$ cat config.mk
export PLATFORM = asap7
export DESIGN_NAME = sram_arbiter
export DESIGN_NICKNAME = d
export VERILOG_FILES = /design/src/rtl/sram_arbiter.sv
export SDC_FILE = /design/constraint.sdc
export NUM_CORES = 1
export LEC_CHECK = 0
export ABC_AREA = 1
export BUFFER_PORTS_ARGS = -buffer_cell BUFx4_ASAP7_75t_R
export CAP_MARGIN = 20
export CORE_MARGIN = 1.5
export CORE_UTILIZATION = 33
export CORNER = BC
export DETAILED_ROUTE_END_ITERATION = 7
export PLACE_DENSITY = 0.72
export SYNTH_ARGS = -nofsm -noshare
export SYNTH_HDL_FRONTEND = slang
export SYNTH_SLANG_ARGS = --single-unit
$ cat constraint.sdc
# times in ps, capacitances in fF
create_clock -name clk -period 220 [get_ports clk]
set_clock_uncertainty 5 [all_clocks]
set_input_delay 22 -clock clk [delete_from_list [all_inputs] [get_ports clk]]
set_output_delay 22 -clock clk [all_outputs]
set_load 5 [all_outputs]
$ cat src/rtl/sram_arbiter.sv
// Arbitrates one single-port SRAM between the CPU and a DMA engine: fixed CPU
// priority, bounded by a DMA starvation guard and a DMA burst lock.
module sram_arbiter #(
    parameter int ADDR_W       = 16,
    parameter int DATA_W       = 32,
    parameter int STARVE_LIMIT = 4
) (
    input  logic              clk,
    input  logic              reset,
    input  logic              cpu_req,
    input  logic              cpu_we,
    input  logic [ADDR_W-1:0] cpu_addr,
    input  logic [DATA_W-1:0] cpu_wdata,
    output logic              cpu_gnt,
    output logic              cpu_rvalid,
    output logic [DATA_W-1:0] cpu_rdata,
    input  logic              dma_req,
    input  logic              dma_we,
    input  logic [ADDR_W-1:0] dma_addr,
    input  logic [DATA_W-1:0] dma_wdata,
    input  logic              dma_lock,
    output logic              dma_gnt,
    output logic              dma_rvalid,
    output logic [DATA_W-1:0] dma_rdata,
    output logic              sram_en,
    output logic              sram_we,
    output logic [ADDR_W-1:0] sram_addr,
    output logic [DATA_W-1:0] sram_wdata,
    input  logic [DATA_W-1:0] sram_rdata,
    output logic [1:0]        owner
);

    typedef enum logic [1:0] {
        IDLE       = 2'd0,
        CPU        = 2'd1,
        DMA        = 2'd2,
        DMA_LOCKED = 2'd3
    } owner_t;

    localparam int                CNT_W = $clog2(STARVE_LIMIT + 1);
    localparam logic [CNT_W-1:0] LIMIT = CNT_W'(STARVE_LIMIT);

    owner_t            state;
    owner_t            state_nxt;
    logic [CNT_W-1:0]  starve_cnt;
    logic [CNT_W-1:0]  starve_nxt;
    logic              rd_cpu;
    logic              rd_dma;
    logic              grant_cpu;
    logic              grant_dma;

    // State register, starvation counter and read-return pipe.
    always_ff @(posedge clk or negedge reset) begin
        if (!reset) begin
            state      <= IDLE;
            starve_cnt <= '0;
            rd_cpu     <= 1'b0;
            rd_dma     <= 1'b0;
        end else begin
            state      <= state_nxt;
            starve_cnt <= starve_nxt;
            rd_cpu     <= grant_cpu & ~cpu_we;
            rd_dma     <= grant_dma & ~dma_we;
        end
    end

    always_comb begin
        state_nxt  = IDLE;
        starve_nxt = starve_cnt;
        if (grant_cpu) begin
            state_nxt = CPU;
        end else if (grant_dma) begin
            state_nxt = dma_lock ? DMA_LOCKED : DMA;
        end
        if (!dma_req || grant_dma) begin
            starve_nxt = '0;
        end else if (starve_cnt != LIMIT) begin
            starve_nxt = starve_cnt + CNT_W'(1);
        end
    end

    // Grant decision; everything is held at zero while reset is asserted.
    always_comb begin
        grant_cpu  = 1'b0;
        grant_dma  = 1'b0;
        sram_en    = 1'b0;
        sram_we    = 1'b0;
        sram_addr  = '0;
        sram_wdata = '0;
        if (reset) begin
            if (state == DMA_LOCKED && dma_req) begin
                grant_dma = 1'b1;
            end else if (dma_req && starve_cnt == LIMIT) begin
                grant_dma = 1'b1;
            end else if (cpu_req) begin
                grant_cpu = 1'b1;
            end else if (dma_req) begin
                grant_dma = 1'b1;
            end
        end
        if (grant_cpu) begin
            sram_en    = 1'b1;
            sram_we    = cpu_we;
            sram_addr  = cpu_addr;
            sram_wdata = cpu_we ? cpu_wdata : '0;
        end else if (grant_dma) begin
            sram_en    = 1'b1;
            sram_we    = dma_we;
            sram_addr  = dma_addr;
            sram_wdata = dma_we ? dma_wdata : '0;
        end
    end

    assign cpu_gnt    = grant_cpu;
    assign dma_gnt    = grant_dma;
    assign cpu_rvalid = rd_cpu;
    assign dma_rvalid = rd_dma;
    assign cpu_rdata  = rd_cpu ? sram_rdata : '0;
    assign dma_rdata  = rd_dma ? sram_rdata : '0;
    assign owner      = state;

endmodule
Word-level counts from Yosys, hierarchy flattened
Index checks and enable logic that the tools add are counted.
{"block": "classes", "n_addsub": 1, "n_eq_ne": 3, "mux": 26, "bitwise": 4, "n_reduce_logical": 5}
{"operator": "$mux W32", "n": 6}
{"operator": "$mux W16", "n": 2}
{"operator": "$mux W1", "n": 14}
{"operator": "$mux W3", "n": 2}
{"operator": "$mux W2", "n": 2}
{"operator": "$add A3 B1 Y3 const B", "n": 1}
{"operator": "$eq A3 B3 Y1 const B", "n": 1}
{"operator": "$ne A3 B3 Y1 const B", "n": 1}
{"operator": "$and A1 B1 Y1", "n": 2}
{"operator": "$eq A2 B2 Y1 const B", "n": 1}
{"operator": "$logic_and A1 B1 Y1", "n": 2}
{"operator": "$not A1 Y1", "n": 2}
{"operator": "$reduce_bool A2 Y1", "n": 1}
{"operator": "$logic_not A1 Y1", "n": 1}
{"operator": "$logic_or A1 B1 Y1", "n": 1}
{"block": "word_totals", "register_bits": 7, "output_inout_bits": 120}

Logic depth before layout (Yosys ltp)
Gate-level depths: netlist (run 1).
{"block": "logic_depth", "ltp_word": 7, "ltp_mapped": 8}

Worst setup path before layout (run 1)
Ideal clock, no wire load.
{"block": "synth_path", "kind": "register to output", "from": "register starve_cnt[0]", "to": "output port sram_wdata[21]", "arrival_ps": 165.9, "required_ps": 193.0, "slack_ps": 27.1, "stages_incl_launch_ff": 8, "n_path_buf": 2, "path_cell_list": "DFFASRHQNx1 > AND2x2 > NAND2x2 > AOI21x1 > BUFx6f > BUFx6f > NAND2x1 > OAI21x1"}
{"block": "synth_between", "elab_chain_len": 7, "word_cells_on_any_way": 10}
{"item": "start, declared", "line": "45", "rtl": "logic [CNT_W-1:0] starve_cnt;"}
{"item": "start signal, assigned", "line": "61", "rtl": "starve_cnt <= starve_nxt;"}
{"item": "$eq A3 B3 Y1 (*)", "line": "93", "rtl": "end else if (dma_req && starve_cnt == LIMIT) begin"}
{"item": "$logic_and A1 B1 Y1 (*)", "line": "93"}
{"item": "$mux W1", "line": "93"}
{"item": "$mux W1", "line": "91", "rtl": "if (state == DMA_LOCKED && dma_req) begin"}
{"item": "$mux W1", "line": "90", "rtl": "if (reset) begin"}
{"item": "$mux W32", "line": "106", "rtl": "end else if (grant_dma) begin"}
{"item": "$mux W32 (*)", "line": "101", "rtl": "if (grant_cpu) begin"}
{"item": "end, declared", "line": "28", "rtl": "output logic [DATA_W-1:0] sram_wdata,"}
Mark *: on every way between the ends. The rest lies on a longest branch, timed or not.

Final worst setup path (run 1)
{"block": "layout_path", "from": "register starve_cnt[1]", "to": "output port sram_wdata[1]"}
The elaborated chain is that of the path after synthesis.

==> results of run 1 <==
==> metal layers <==
metal / global-route usage [%] / vias to the layer above / wire, um
M7: 0 / - / 0
M2: 16.97 / 1601 / 383
M4: 10.06 / 97 / 307
M1: - / 1467 / -
M3: 14.73 / 322 / 438
M5: 5.310 / 0 / 124
M6: 0 / 0 / 0
==> cell usage in the layout, fill, tap and decap left out, types with 2 or more instances in the layout <==
cell,n
AOI21x1,2
NOR2x1,67
BUFx6f,53
NAND2x1,43
NAND2x2,8
AND2x2,34
BUFx3,9
TIEHIx1,7
BUFx4,207
INVx1,88
NOR3x1,3
DFFASRHQNx1,7
BUFx2,6
BUFx12f,4
OAI21x1,51
==> state kept, by name (all words and copies together), names as in the netlist <==
register    count
starve_cnt      3
cpu_rvalid      1
dma_rvalid      1
owner           2
==> power by group through the flow <==
stage	logic [mW]	clock network, mW	registers [mW]
finish	0.348	0.0413	0.0371
global route	0.360	0.0439	0.0373
CTS	0.325	0.0415	0.0372
detailed placement	0.315	0	0.0379
global placement	0.314	0	0.0378
floorplan	0.163	0	0.0381
==> timing repair <==
item,in CTS,in global routing
hold buffers,1,1
endpoints found under the hold margin,7,4
gates cloned,4,1
setup buffers,4,2
gates resized for setup,24,101
setup endpoints to repair,49,50
pin swaps,3,14
==> critical path, delay by kind of cell (launching register included) <==
family / cells / cell delay (ps)
AND/OR/NAND/NOR: 3 / 47
flip-flops: 1 / 42
AO/OA/AOI/OAI: 2 / 21
buffers and inverters: 3 / 55
==> per-stage QoR <==
stage	utilization, %	TNS (ps)	hold slack (ps)	cell area [sq um]	setup slack [ps]
finish	71.21	-133.6	1.805	61.43	-6.625
floorplan	-	0	0.09650	29.55	27.05
detailed placement	65.64	0	25.12	56.61	8.441
global placement	65.64	0	24.69	56.61	11.87
global route	71.21	-472.7	0.5266	61.43	-14.07
CTS	67.56	-118.8	0.1369	58.28	-4.326
==> final timing paths <==
check	slack [ps]	endpoint	start	cells past startpoint
worst max-delay path	-7	sram_wdata[1]	starve_cnt[1]	8
worst min-delay path	2	cpu_rvalid	cpu_we	2
worst max register to register	58	owner[0]	starve_cnt[0]	6
worst min register to register	54	starve_cnt[0]	starve_cnt[0]	3
max in group asynchronous	185	starve_cnt[1]	reset	3
min in group asynchronous	12	owner[0]	reset	3
==> logic make-up after synthesis <==
family          share of synthesized area (%)
compound gates                          21.40
xor+xnor                               0.5475
buf+inv                                 19.96
flops                                   9.059
other cells                            0.1493
simple gates                            48.88
==> layout make-up <==
cell class,count,area (sq um)
flip-flops and latches,7,2.654
inverters,90,4.024
tie cells,7,0.3062
multi-input cells,214,21.21
well taps,68,1.983
repair buffers,276,30.95
clock buffers,4,0.2916
fillers,516,24.83
==> impl_metrics.env, run 1 <==
export IMPL_p_sw_share_pct=42.65
export IMPL_synthFlopType="DFFASRHQNx1"
export IMPL_io_pins=255
export IMPL_synthTopCellsByArea="OAI21x1, NOR2x1, NAND2x1"
export IMPL_rows=34
export IMPL_die_width_um=12.42
export IMPL_arrival_ps=200
export IMPL_grt_setup_unrepaired="true"
export IMPL_crit_chain="AND2x2 -> NAND2x2 -> AOI21x1 -> BUFx6f -> BUFx12f -> NAND2x1 -> OAI21x1 -> BUFx6f"
export IMPL_diodes=0
export IMPL_switching_power_mw=0.1818
export IMPL_track_usage_pct=9.342
export IMPL_grt_overflow=0
export IMPL_layout_drive_gt1_share_pct=54.85
export IMPL_pwr_share_comb_pct=81.6
export IMPL_worstSetupPathType="reg2out"
export IMPL_fin_crit_sh_pct=103.0
export IMPL_hold_path_class="in2reg"
export IMPL_avgSynthCellArea_sq_um=0.08796
export IMPL_num_vias=3487
export IMPL_worstMarginPinSlew_ps=90.84
export IMPL_synth_most_common_cell="INVx1"
export IMPL_slew_headroom_pct=71.61
export IMPL_outcome="finished with violations"
export IMPL_maxClockFrequency_ghz=4.413
export IMPL_place_hpwl_um=1101
export IMPL_portBuffers=254
export IMPL_cts_tree="built"
export IMPL_cp_slowest_stage_delay_ps=42
export IMPL_grt_pass1_wl_um=1819
export IMPL_first_global_vias=3561
export IMPL_violations="setup timing"
export IMPL_drv_slew=0
export IMPL_synth_cell_type_count=20
export IMPL_finalHoldViolations=0
export IMPL_crit_fanout=8
export IMPL_cts_buffers=3
export IMPL_cp_data_required_time_ps=193
export IMPL_powerDensity_nw_per_um2=6939
export IMPL_netlist_area_sq_um=29.29
export IMPL_period_needed_ps=226.6
export IMPL_clock_root_buffer="BUFx2"
export IMPL_place_congestion=0.6075
export IMPL_postRouteAntennaNets=0
export IMPL_area_delta_synth_final_pct=109.7
export IMPL_dp_cells=649
export IMPL_slowest_stage="DFFASRHQNx1"
export IMPL_drt_pass1_iterations=3
export IMPL_core_area_sq_um=86.26
export IMPL_instances_no_fill=666
export IMPL_crit_path_frequent_cell="BUFx6f"
export IMPL_power_share_sequential_pct=8.7
export IMPL_cts_sinks=7
export IMPL_power_mw=0.4262
export IMPL_post_drt_via_cell_ratio=5.236
export IMPL_start_util_pct=33.96
export IMPL_critPathLaunchType="flop"
export IMPL_ys_ff_latch=7
export IMPL_num_nets_final=734
export IMPL_finalSetupViolCount=36
export IMPL_dieHeight_um=12.42
export IMPL_wl_um=1255
export IMPL_wl_per_cell_um=1.884
export IMPL_cts_path_max_buffers=2
export IMPL_drc=0
export IMPL_netlist_instances=333
export IMPL_drv_cap=0
export IMPL_intPower_mw=0.2444
export IMPL_synth_seq_area_share_pct=9.059
export IMPL_h_tree_depth=1
export IMPL_clockPowerShare_pct=9.7
export IMPL_end_kind="output pin"
export IMPL_synth_top_area_share_pct=20.31
export IMPL_ys_warn_count=1
export IMPL_layout_setup_ws_ps=-6.625
export IMPL_leakage_nw=44.67
export IMPL_drt_iter0_markers=37
export IMPL_grt_max_degree=34
export IMPL_async_flop_share_pct=100.0
export IMPL_cts_reportedPaths_clkPinSlew_ps=11
export IMPL_insertion_delay_ps=27
export IMPL_ir_worst_vdd_v=0.002131
export IMPL_die_area_sq_um=154.3
export IMPL_yosys_area_top_type="OAI21x1"
export IMPL_yosys_top_cells_count="INVx1, NOR2x1, OAI21x1, NAND2x1, AND2x2"
Note: power is estimated with default switching activity, not from simulation.
==> run 2: changes to the inputs <==
==> config.mk (replaced) <==
export PLATFORM = asap7
export DESIGN_NAME = sram_arbiter
export DESIGN_NICKNAME = d
export VERILOG_FILES = /design/src/rtl/sram_arbiter.sv
export SDC_FILE = /design/constraint.sdc
export NUM_CORES = 1
export LEC_CHECK = 0
export BUFFER_PORTS_ARGS = -buffer_cell BUFx4_ASAP7_75t_R
export CAP_MARGIN = 20
export CORE_MARGIN = 1.5
export CORE_UTILIZATION = 30
export CORNER = BC
export CTS_BUF_LIST = BUFx4_ASAP7_75t_R BUFx8_ASAP7_75t_R
export DETAILED_ROUTE_END_ITERATION = 7
export PLACE_DENSITY = 0.81
export SYNTH_ARGS = -nofsm -noshare
export SYNTH_HDL_FRONTEND = slang
export SYNTH_SLANG_ARGS = --single-unit
==> run 2 against run 1 <==
- the flow still finishes with violations (setup timing)
- via count fell by 9.9%
- worst hold slack worse by 0.26 ps
- count of clock-buffer cells in the layout did not move
- register-to-register slack worse by 16 ps
- combinational power down 18%
- cell area down 19%
- synthesized area is 37% lower
- setup slack lost 5.8 ps
- wire length increased by 4.9%
- critical path depth decreased by 1
- power shrank 9.5%
- largest power group unchanged
==> impl_metrics.env, run 2 <==
export IMPL_synthSimpleGateAreaFrac_pct=37.94
export IMPL_instances_no_fill=492
export IMPL_grt_setup_unrepaired="true"
export IMPL_rows=28
export IMPL_fillers=286
export IMPL_portBuffers=254
export IMPL_grt_overflow=0
export IMPL_track_usage_pct=12.91
export IMPL_cts_tree="built"
export IMPL_place_hpwl_um=1090
export IMPL_grt_max_degree=35
export IMPL_finalSetupViolCount=50
export IMPL_fin_area_sq_um=49.50
export IMPL_drc=0
export IMPL_h_tree_depth=1
export IMPL_ir_worst_vdd_v=0.002160
export IMPL_wl_per_cell_um=2.677
export IMPL_critPathLaunchType="flop"
export IMPL_ys_warn_count=1
export IMPL_ys_ff_latch=7
export IMPL_drv_slew=0
export IMPL_cp_slowest_stage_delay_ps=49
export IMPL_cp_data_required_time_ps=193
export IMPL_synthTopCellsByArea="AND2x2, AO32x1, DFFASRHQNx1"
export IMPL_largest_register_ffs=3
export IMPL_maxClockFrequency_ghz=4.303
export IMPL_avgSynthCellArea_sq_um=0.1074
export IMPL_drt_iter0_markers=111
export IMPL_core_area_sq_um=58.79
export IMPL_wl_m2_um=332
export IMPL_cts_path_max_buffers=2
export IMPL_fin_crit_sh_pct=105.6
export IMPL_postRouteAntennaNets=0
export IMPL_final_common_cell="BUFx4"
export IMPL_arrival_ps=205
export IMPL_layout_drive_gt1_share_pct=80.96
export IMPL_crit_fanout=7
export IMPL_synthFlopType="DFFASRHQNx1"
export IMPL_top_register="starve_cnt"
export IMPL_wl_um=1317
export IMPL_hold_path_class="in2reg"
export IMPL_synth_cell_type_count=21
export IMPL_area_delta_synth_final_pct=169.4
export IMPL_worstMarginPinSlew_ps=66.86
export IMPL_synth_seq_area_share_pct=14.44
export IMPL_grt_pass1_wl_um=1813
export IMPL_cts_sinks=7
export IMPL_powerDensity_nw_per_um2=7797
export IMPL_synth_compound_area_share_pct=33.89
export IMPL_post_drt_via_cell_ratio=6.384
export IMPL_place_area_sq_um=45.24
export IMPL_clock_root_buffer="BUFx4"
export IMPL_slew_headroom_pct=79.11
export IMPL_crit_chain="INVx1 -> OR3x1 -> AO21x2 -> INVx4 -> BUFx3 -> AO32x1 -> BUFx6f"
export IMPL_leakage_nw=39.49
export IMPL_mostFrequentLayoutCells="BUFx4, AND2x2, BUFx6f, AO32x1, BUFx3"
export IMPL_cp_num_buf_inv=4
export IMPL_outcome="finished with violations"
export IMPL_layout_setup_ws_ps=-12.41
export IMPL_netlist_area_sq_um=18.37
export IMPL_dieHeight_um=10.83
export IMPL_dp_cells=475
export IMPL_routed_wl_m4_um=376
export IMPL_routed_wl_m3_um=478
export IMPL_multi_input_area_sq_um=13.63
export IMPL_synthAdderAreaFrac_pct=0
export IMPL_place_congestion=0.6404
export IMPL_insertion_delay_ps=34
export IMPL_ff_latch_area_sq_um=2.654
export IMPL_cts_buffers=3
export IMPL_violations="setup timing"
export IMPL_dp_slack_ps=16.40
export IMPL_yosys_area_top_type="AND2x2"
export IMPL_worstSetupPathType="reg2out"
export IMPL_start_util_pct=31.25
export IMPL_num_nets_final=572
export IMPL_yosys_top_cells_count="AND2x2, AO32x1, BUFx2, INVx1, DFFASRHQNx1"
export IMPL_synth_top_area_share_pct=31.43
export IMPL_cpLargestDelayFamily="buffers and inverters"
export IMPL_netlist_instances=171
export IMPL_drt_pass1_iterations=4
export IMPL_io_pins=255
export IMPL_diodes=0
export IMPL_first_global_vias=3147
export IMPL_num_vias=3141
export IMPL_finalHoldViolations=0
export IMPL_synth_most_common_cell="AND2x2"
export IMPL_drv_cap=0
export IMPL_async_flop_share_pct=100.0
export IMPL_synth_comb_area_leader="simple AND/OR/NAND/NOR gates"
export IMPL_power_mw=0.3859
export IMPL_slowest_stage="DFFASRHQNx1"
export IMPL_end_kind="output pin"
export IMPL_cts_reportedPaths_clkPinSlew_ps=9
export IMPL_die_area_sq_um=117.2
export IMPL_synth_xor_area_share_pct=0.8730
export IMPL_die_width_um=10.83
export IMPL_period_needed_ps=232.4
==> run 2: layer usage <==
layer / track usage, % / share of wire (%)
M2: 19.47 / 25
M3: 22.10 / 36
M5: 6.961 / 9.9
M4: 16.20 / 29
M6: 0 / 0
M7: 0 / 0
==> run 2: kinds of logic (layout without fill, tap and decap cells) <==
family,after synthesis,count (layout)
simple gates,78,79
compound gates,54,54
buf+inv,30,288
flops,7,7
other cells,1,7
xor+xnor,1,1
==> run 2: path summary, 6_finish.rpt <==
kind                                       end     startpoint  depth (start not counted)  slack, ps
worst max-delay path            sram_wdata[25]  starve_cnt[0]                          7        -12
min in group asynchronous        starve_cnt[2]          reset                          3          5
worst min-delay path             starve_cnt[1]        dma_req                          2          2
max in group asynchronous           cpu_rvalid          reset                          3        193
worst max register to register        owner[0]  starve_cnt[0]                          7         42
worst min register to register   starve_cnt[0]  starve_cnt[0]                          2         59
==> run 2: area by class of cell <==
| class | instances | share of cell area [%] |
|---|---|---|
| Inverter | 9 | 0.8837 |
| Tap cell | 56 | 3.299 |
| Multi-Input combinational cell | 134 | 27.54 |
| Sequential cell | 7 | 5.361 |
| Timing Repair Buffer | 275 | 61.47 |
| Clock buffer | 4 | 0.8247 |
| Tie cell | 7 | 0.6186 |
==> run 2: repair_timing <==
action | in CTS | in global routing
hold endpoints to repair | 7 | 0
cloned | 6 | 1
resized for setup | 90 | 32
setup buffers | 3 | 1
pin swaps | 15 | 21
hold buffers | 2 | 0
setup endpoints to repair | 51 | 51
==> run 2: stage by stage <==
stage | hold slack [ps] | utilization (%) | TNS, ps
CTS | 1.315 | 82.71 | -326.1
detailed placement | 23.12 | 76.96 | 0
global route | 1.233 | 84.20 | -653.8
global placement | 23.06 | 76.96 | 0
finish | 1.548 | 84.20 | -411.0
floorplan | 0.09650 | - | 0
==> run 2: where the power goes <==
part / internal [mW] / switching, mW
Clock: 0.0430 / 0.0178
Combinational: 0.170 / 0.117
Sequential: 0.0354 / 0.00237
==> run 2: worst register-to-register path, stage by stage (launching register included) <==
cell and delay (ps):
DFFASRHQNx1 49, INVx1 9, OR3x1 20, AO21x2 21, INVx4 13, BUFx6f 19
BUFx3 14, AO21x1 13
==> run 3: changes to the inputs <==
==> constraint.sdc (replaced) <==
# times in ps, capacitances in fF
create_clock -name clk -period 214 [get_ports clk]
set_clock_uncertainty 5 [all_clocks]
set_input_delay 21.4 -clock clk [delete_from_list [all_inputs] [get_ports clk]]
set_output_delay 21.4 -clock clk [all_outputs]
set_load 5 [all_outputs]
==> run 3 against run 2 <==
- the flow still finishes with violations (setup timing)
- setup slack lost 8.3 ps
- flip-flop and latch count stayed put
- count of clock-buffer cells in the layout did not move
- power is 2.4% higher
- sequential power rose by 3%
- die area stayed put
- global-route usage shrank 0.55 points
- largest cell class unchanged
==> impl_metrics.env, run 3 (same netlist as run 2, synthesis figures left out) <==
export IMPL_instances_no_fill=490
export IMPL_cts_tree="built"
export IMPL_h_tree_depth=1
export IMPL_dp_cells=475
export IMPL_r2r_slack_ps=33
export IMPL_num_nets_final=570
export IMPL_slowest_stage="DFFASRHQNx1"
export IMPL_drt_pass1_iterations=4
export IMPL_utilization_pct=83.71
export IMPL_finalSetupViolCount=52
export IMPL_core_area_sq_um=58.79
export IMPL_insertion_delay_ps=34
export IMPL_place_hpwl_um=1084
export IMPL_drv_cap=0
export IMPL_intPower_mw=0.2538
export IMPL_io_pins=255
export IMPL_die_width_um=10.83
export IMPL_cts_sinks=7
export IMPL_maxClockFrequency_ghz=4.261
export IMPL_grt_max_degree=35
export IMPL_wl_m2_um=349
export IMPL_cts_path_max_buffers=2
export IMPL_leakage_nw=39.06
export IMPL_pwr_share_comb_pct=74.3
export IMPL_reg2regPathDepth=7
export IMPL_place_congestion=0.6492
export IMPL_critPathLaunchType="flop"
export IMPL_crit_path_frequent_cell="BUFx6f"
export IMPL_drc=0
export IMPL_hold_path_class="in2reg"
export IMPL_slew_headroom_pct=82.59
export IMPL_layout_setup_ws_ps=-20.67
export IMPL_wl_um=1331
export IMPL_period_needed_ps=234.7
export IMPL_area_delta_synth_final_pct=167.9
export IMPL_wl_per_cell_um=2.716
export IMPL_final_common_cell="BUFx4"
export IMPL_cp_data_required_time_ps=188
export IMPL_powerDensity_nw_per_um2=8029
export IMPL_power_share_sequential_pct=9.9
export IMPL_finalHoldViolations=0
export IMPL_ir_worst_vdd_v=0.002187
export IMPL_postRouteAntennaNets=0
export IMPL_drt_iter0_markers=111
export IMPL_routed_wl_m3_um=495
export IMPL_grt_pass1_wl_um=1743
export IMPL_mostFrequentLayoutCells="BUFx4, AND2x2, BUFx6f, AO32x1"
export IMPL_worstReg2RegStart="starve_cnt[0]"
export IMPL_rows=28
export IMPL_start_util_pct=31.25
export IMPL_end_kind="output pin"
export IMPL_die_area_sq_um=117.2
export IMPL_num_vias=3137
export IMPL_worstMarginPinSlew_ps=55.71
export IMPL_crit_fanout=8
export IMPL_track_usage_pct=12.36
export IMPL_grt_overflow=0
export IMPL_hold_path_depth=2
export IMPL_crit_chain="INVx1 -> OR3x1 -> AO21x2 -> INVx4 -> BUFx6f -> AO32x1 -> BUFx6f"
export IMPL_cts_reportedPaths_clkPinSlew_ps=9
export IMPL_grt_setup_unrepaired="true"
export IMPL_power_mw=0.3951
export IMPL_clock_root_buffer="BUFx4"
export IMPL_first_global_vias=3110
export IMPL_min_to="owner[0]"
export IMPL_crit_start="starve_cnt[0]"
export IMPL_layout_drive_gt1_share_pct=80.88
export IMPL_post_drt_via_cell_ratio=6.402
export IMPL_reg2reg_to="owner[0]"
export IMPL_portBuffers=254
export IMPL_cp_slowest_stage_delay_ps=50
export IMPL_hold_ws_ps=0.9110
export IMPL_switching_power_mw=0.1413
export IMPL_arrival_ps=208
export IMPL_p_sw_share_pct=35.76
export IMPL_routed_wl_m4_um=363
export IMPL_cts_buffers=3
export IMPL_min_delay_start="dma_lock"
export IMPL_dieHeight_um=10.83
export IMPL_violations="setup timing"
export IMPL_tns_ps=-892.0
export IMPL_worstSetupPathType="reg2out"
export IMPL_top_register="starve_cnt"
export IMPL_fin_crit_sh_pct=109.7
export IMPL_drv_slew=0
export IMPL_outcome="finished with violations"
export IMPL_diodes=0
export IMPL_fin_area_sq_um=49.21
export IMPL_dp_slack_ps=15.02
export IMPL_clockPowerShare_pct=15.8
export IMPL_place_area_sq_um=45.18
export IMPL_largest_register_ffs=3
[run 3: critical path, delay by kind of cell (launching register included)]
| family | cells | cell delay, ps |
|---|---|---|
| buf+inv | 4 | 56 |
| flops | 1 | 50 |
| compound gates | 2 | 42 |
| simple gates | 1 | 20 |
[run 3: power by group through the flow]
stage | Sequential, mW | Combinational, mW | Clock, mW
6_report | 0.0390 | 0.293 | 0.0626
5_1_grt | 0.0392 | 0.300 | 0.0641
4_1_cts | 0.0390 | 0.283 | 0.0629
3_5_place_dp | 0.0398 | 0.265 | 0
3_3_place_gp | 0.0397 | 0.263 | 0
2_1_floorplan | 0.0395 | 0.114 | 0
[run 3: routing by layer]
metal / GRT usage [%] / part of all wire, %
M2: 19.48 / 26
M6: 0 / 0
M4: 15.01 / 27
M5: 6.742 / 9.2
M7: 0 / 0
M3: 20.78 / 37
[run 3: worst max path at each step]
| stage | endpoint | cells after the start |
|---|---|---|
| after floorplan | sram_wdata[25] | 6 |
| after global placement | sram_addr[2] | 7 |
| after detailed placement | sram_wdata[4] | 4 |
| after CTS | sram_addr[12] | 7 |
| after global routing | sram_wdata[11] | 7 |
| final | sram_wdata[11] | 7 |
[run 3: timing repair]
item                                    4_1_cts  5_1_grt
endpoints found under the setup margin       52       52
setup buffers                                 2        0
resized for setup                            82       39
pin swaps                                     9       38
cloned                                        4        3
endpoints found under the hold margin         7        0
hold buffers                                  2        0
[run 3: final cells by class]
type,instances,area (sq um)
multi-input cells,134,13.57
well taps,56,1.633
inverters,9,0.4374
tie cells,7,0.3062
clock buffers,4,0.4082
repair buffers,273,30.20
flip-flops and latches,7,2.654
fillers,288,9.579
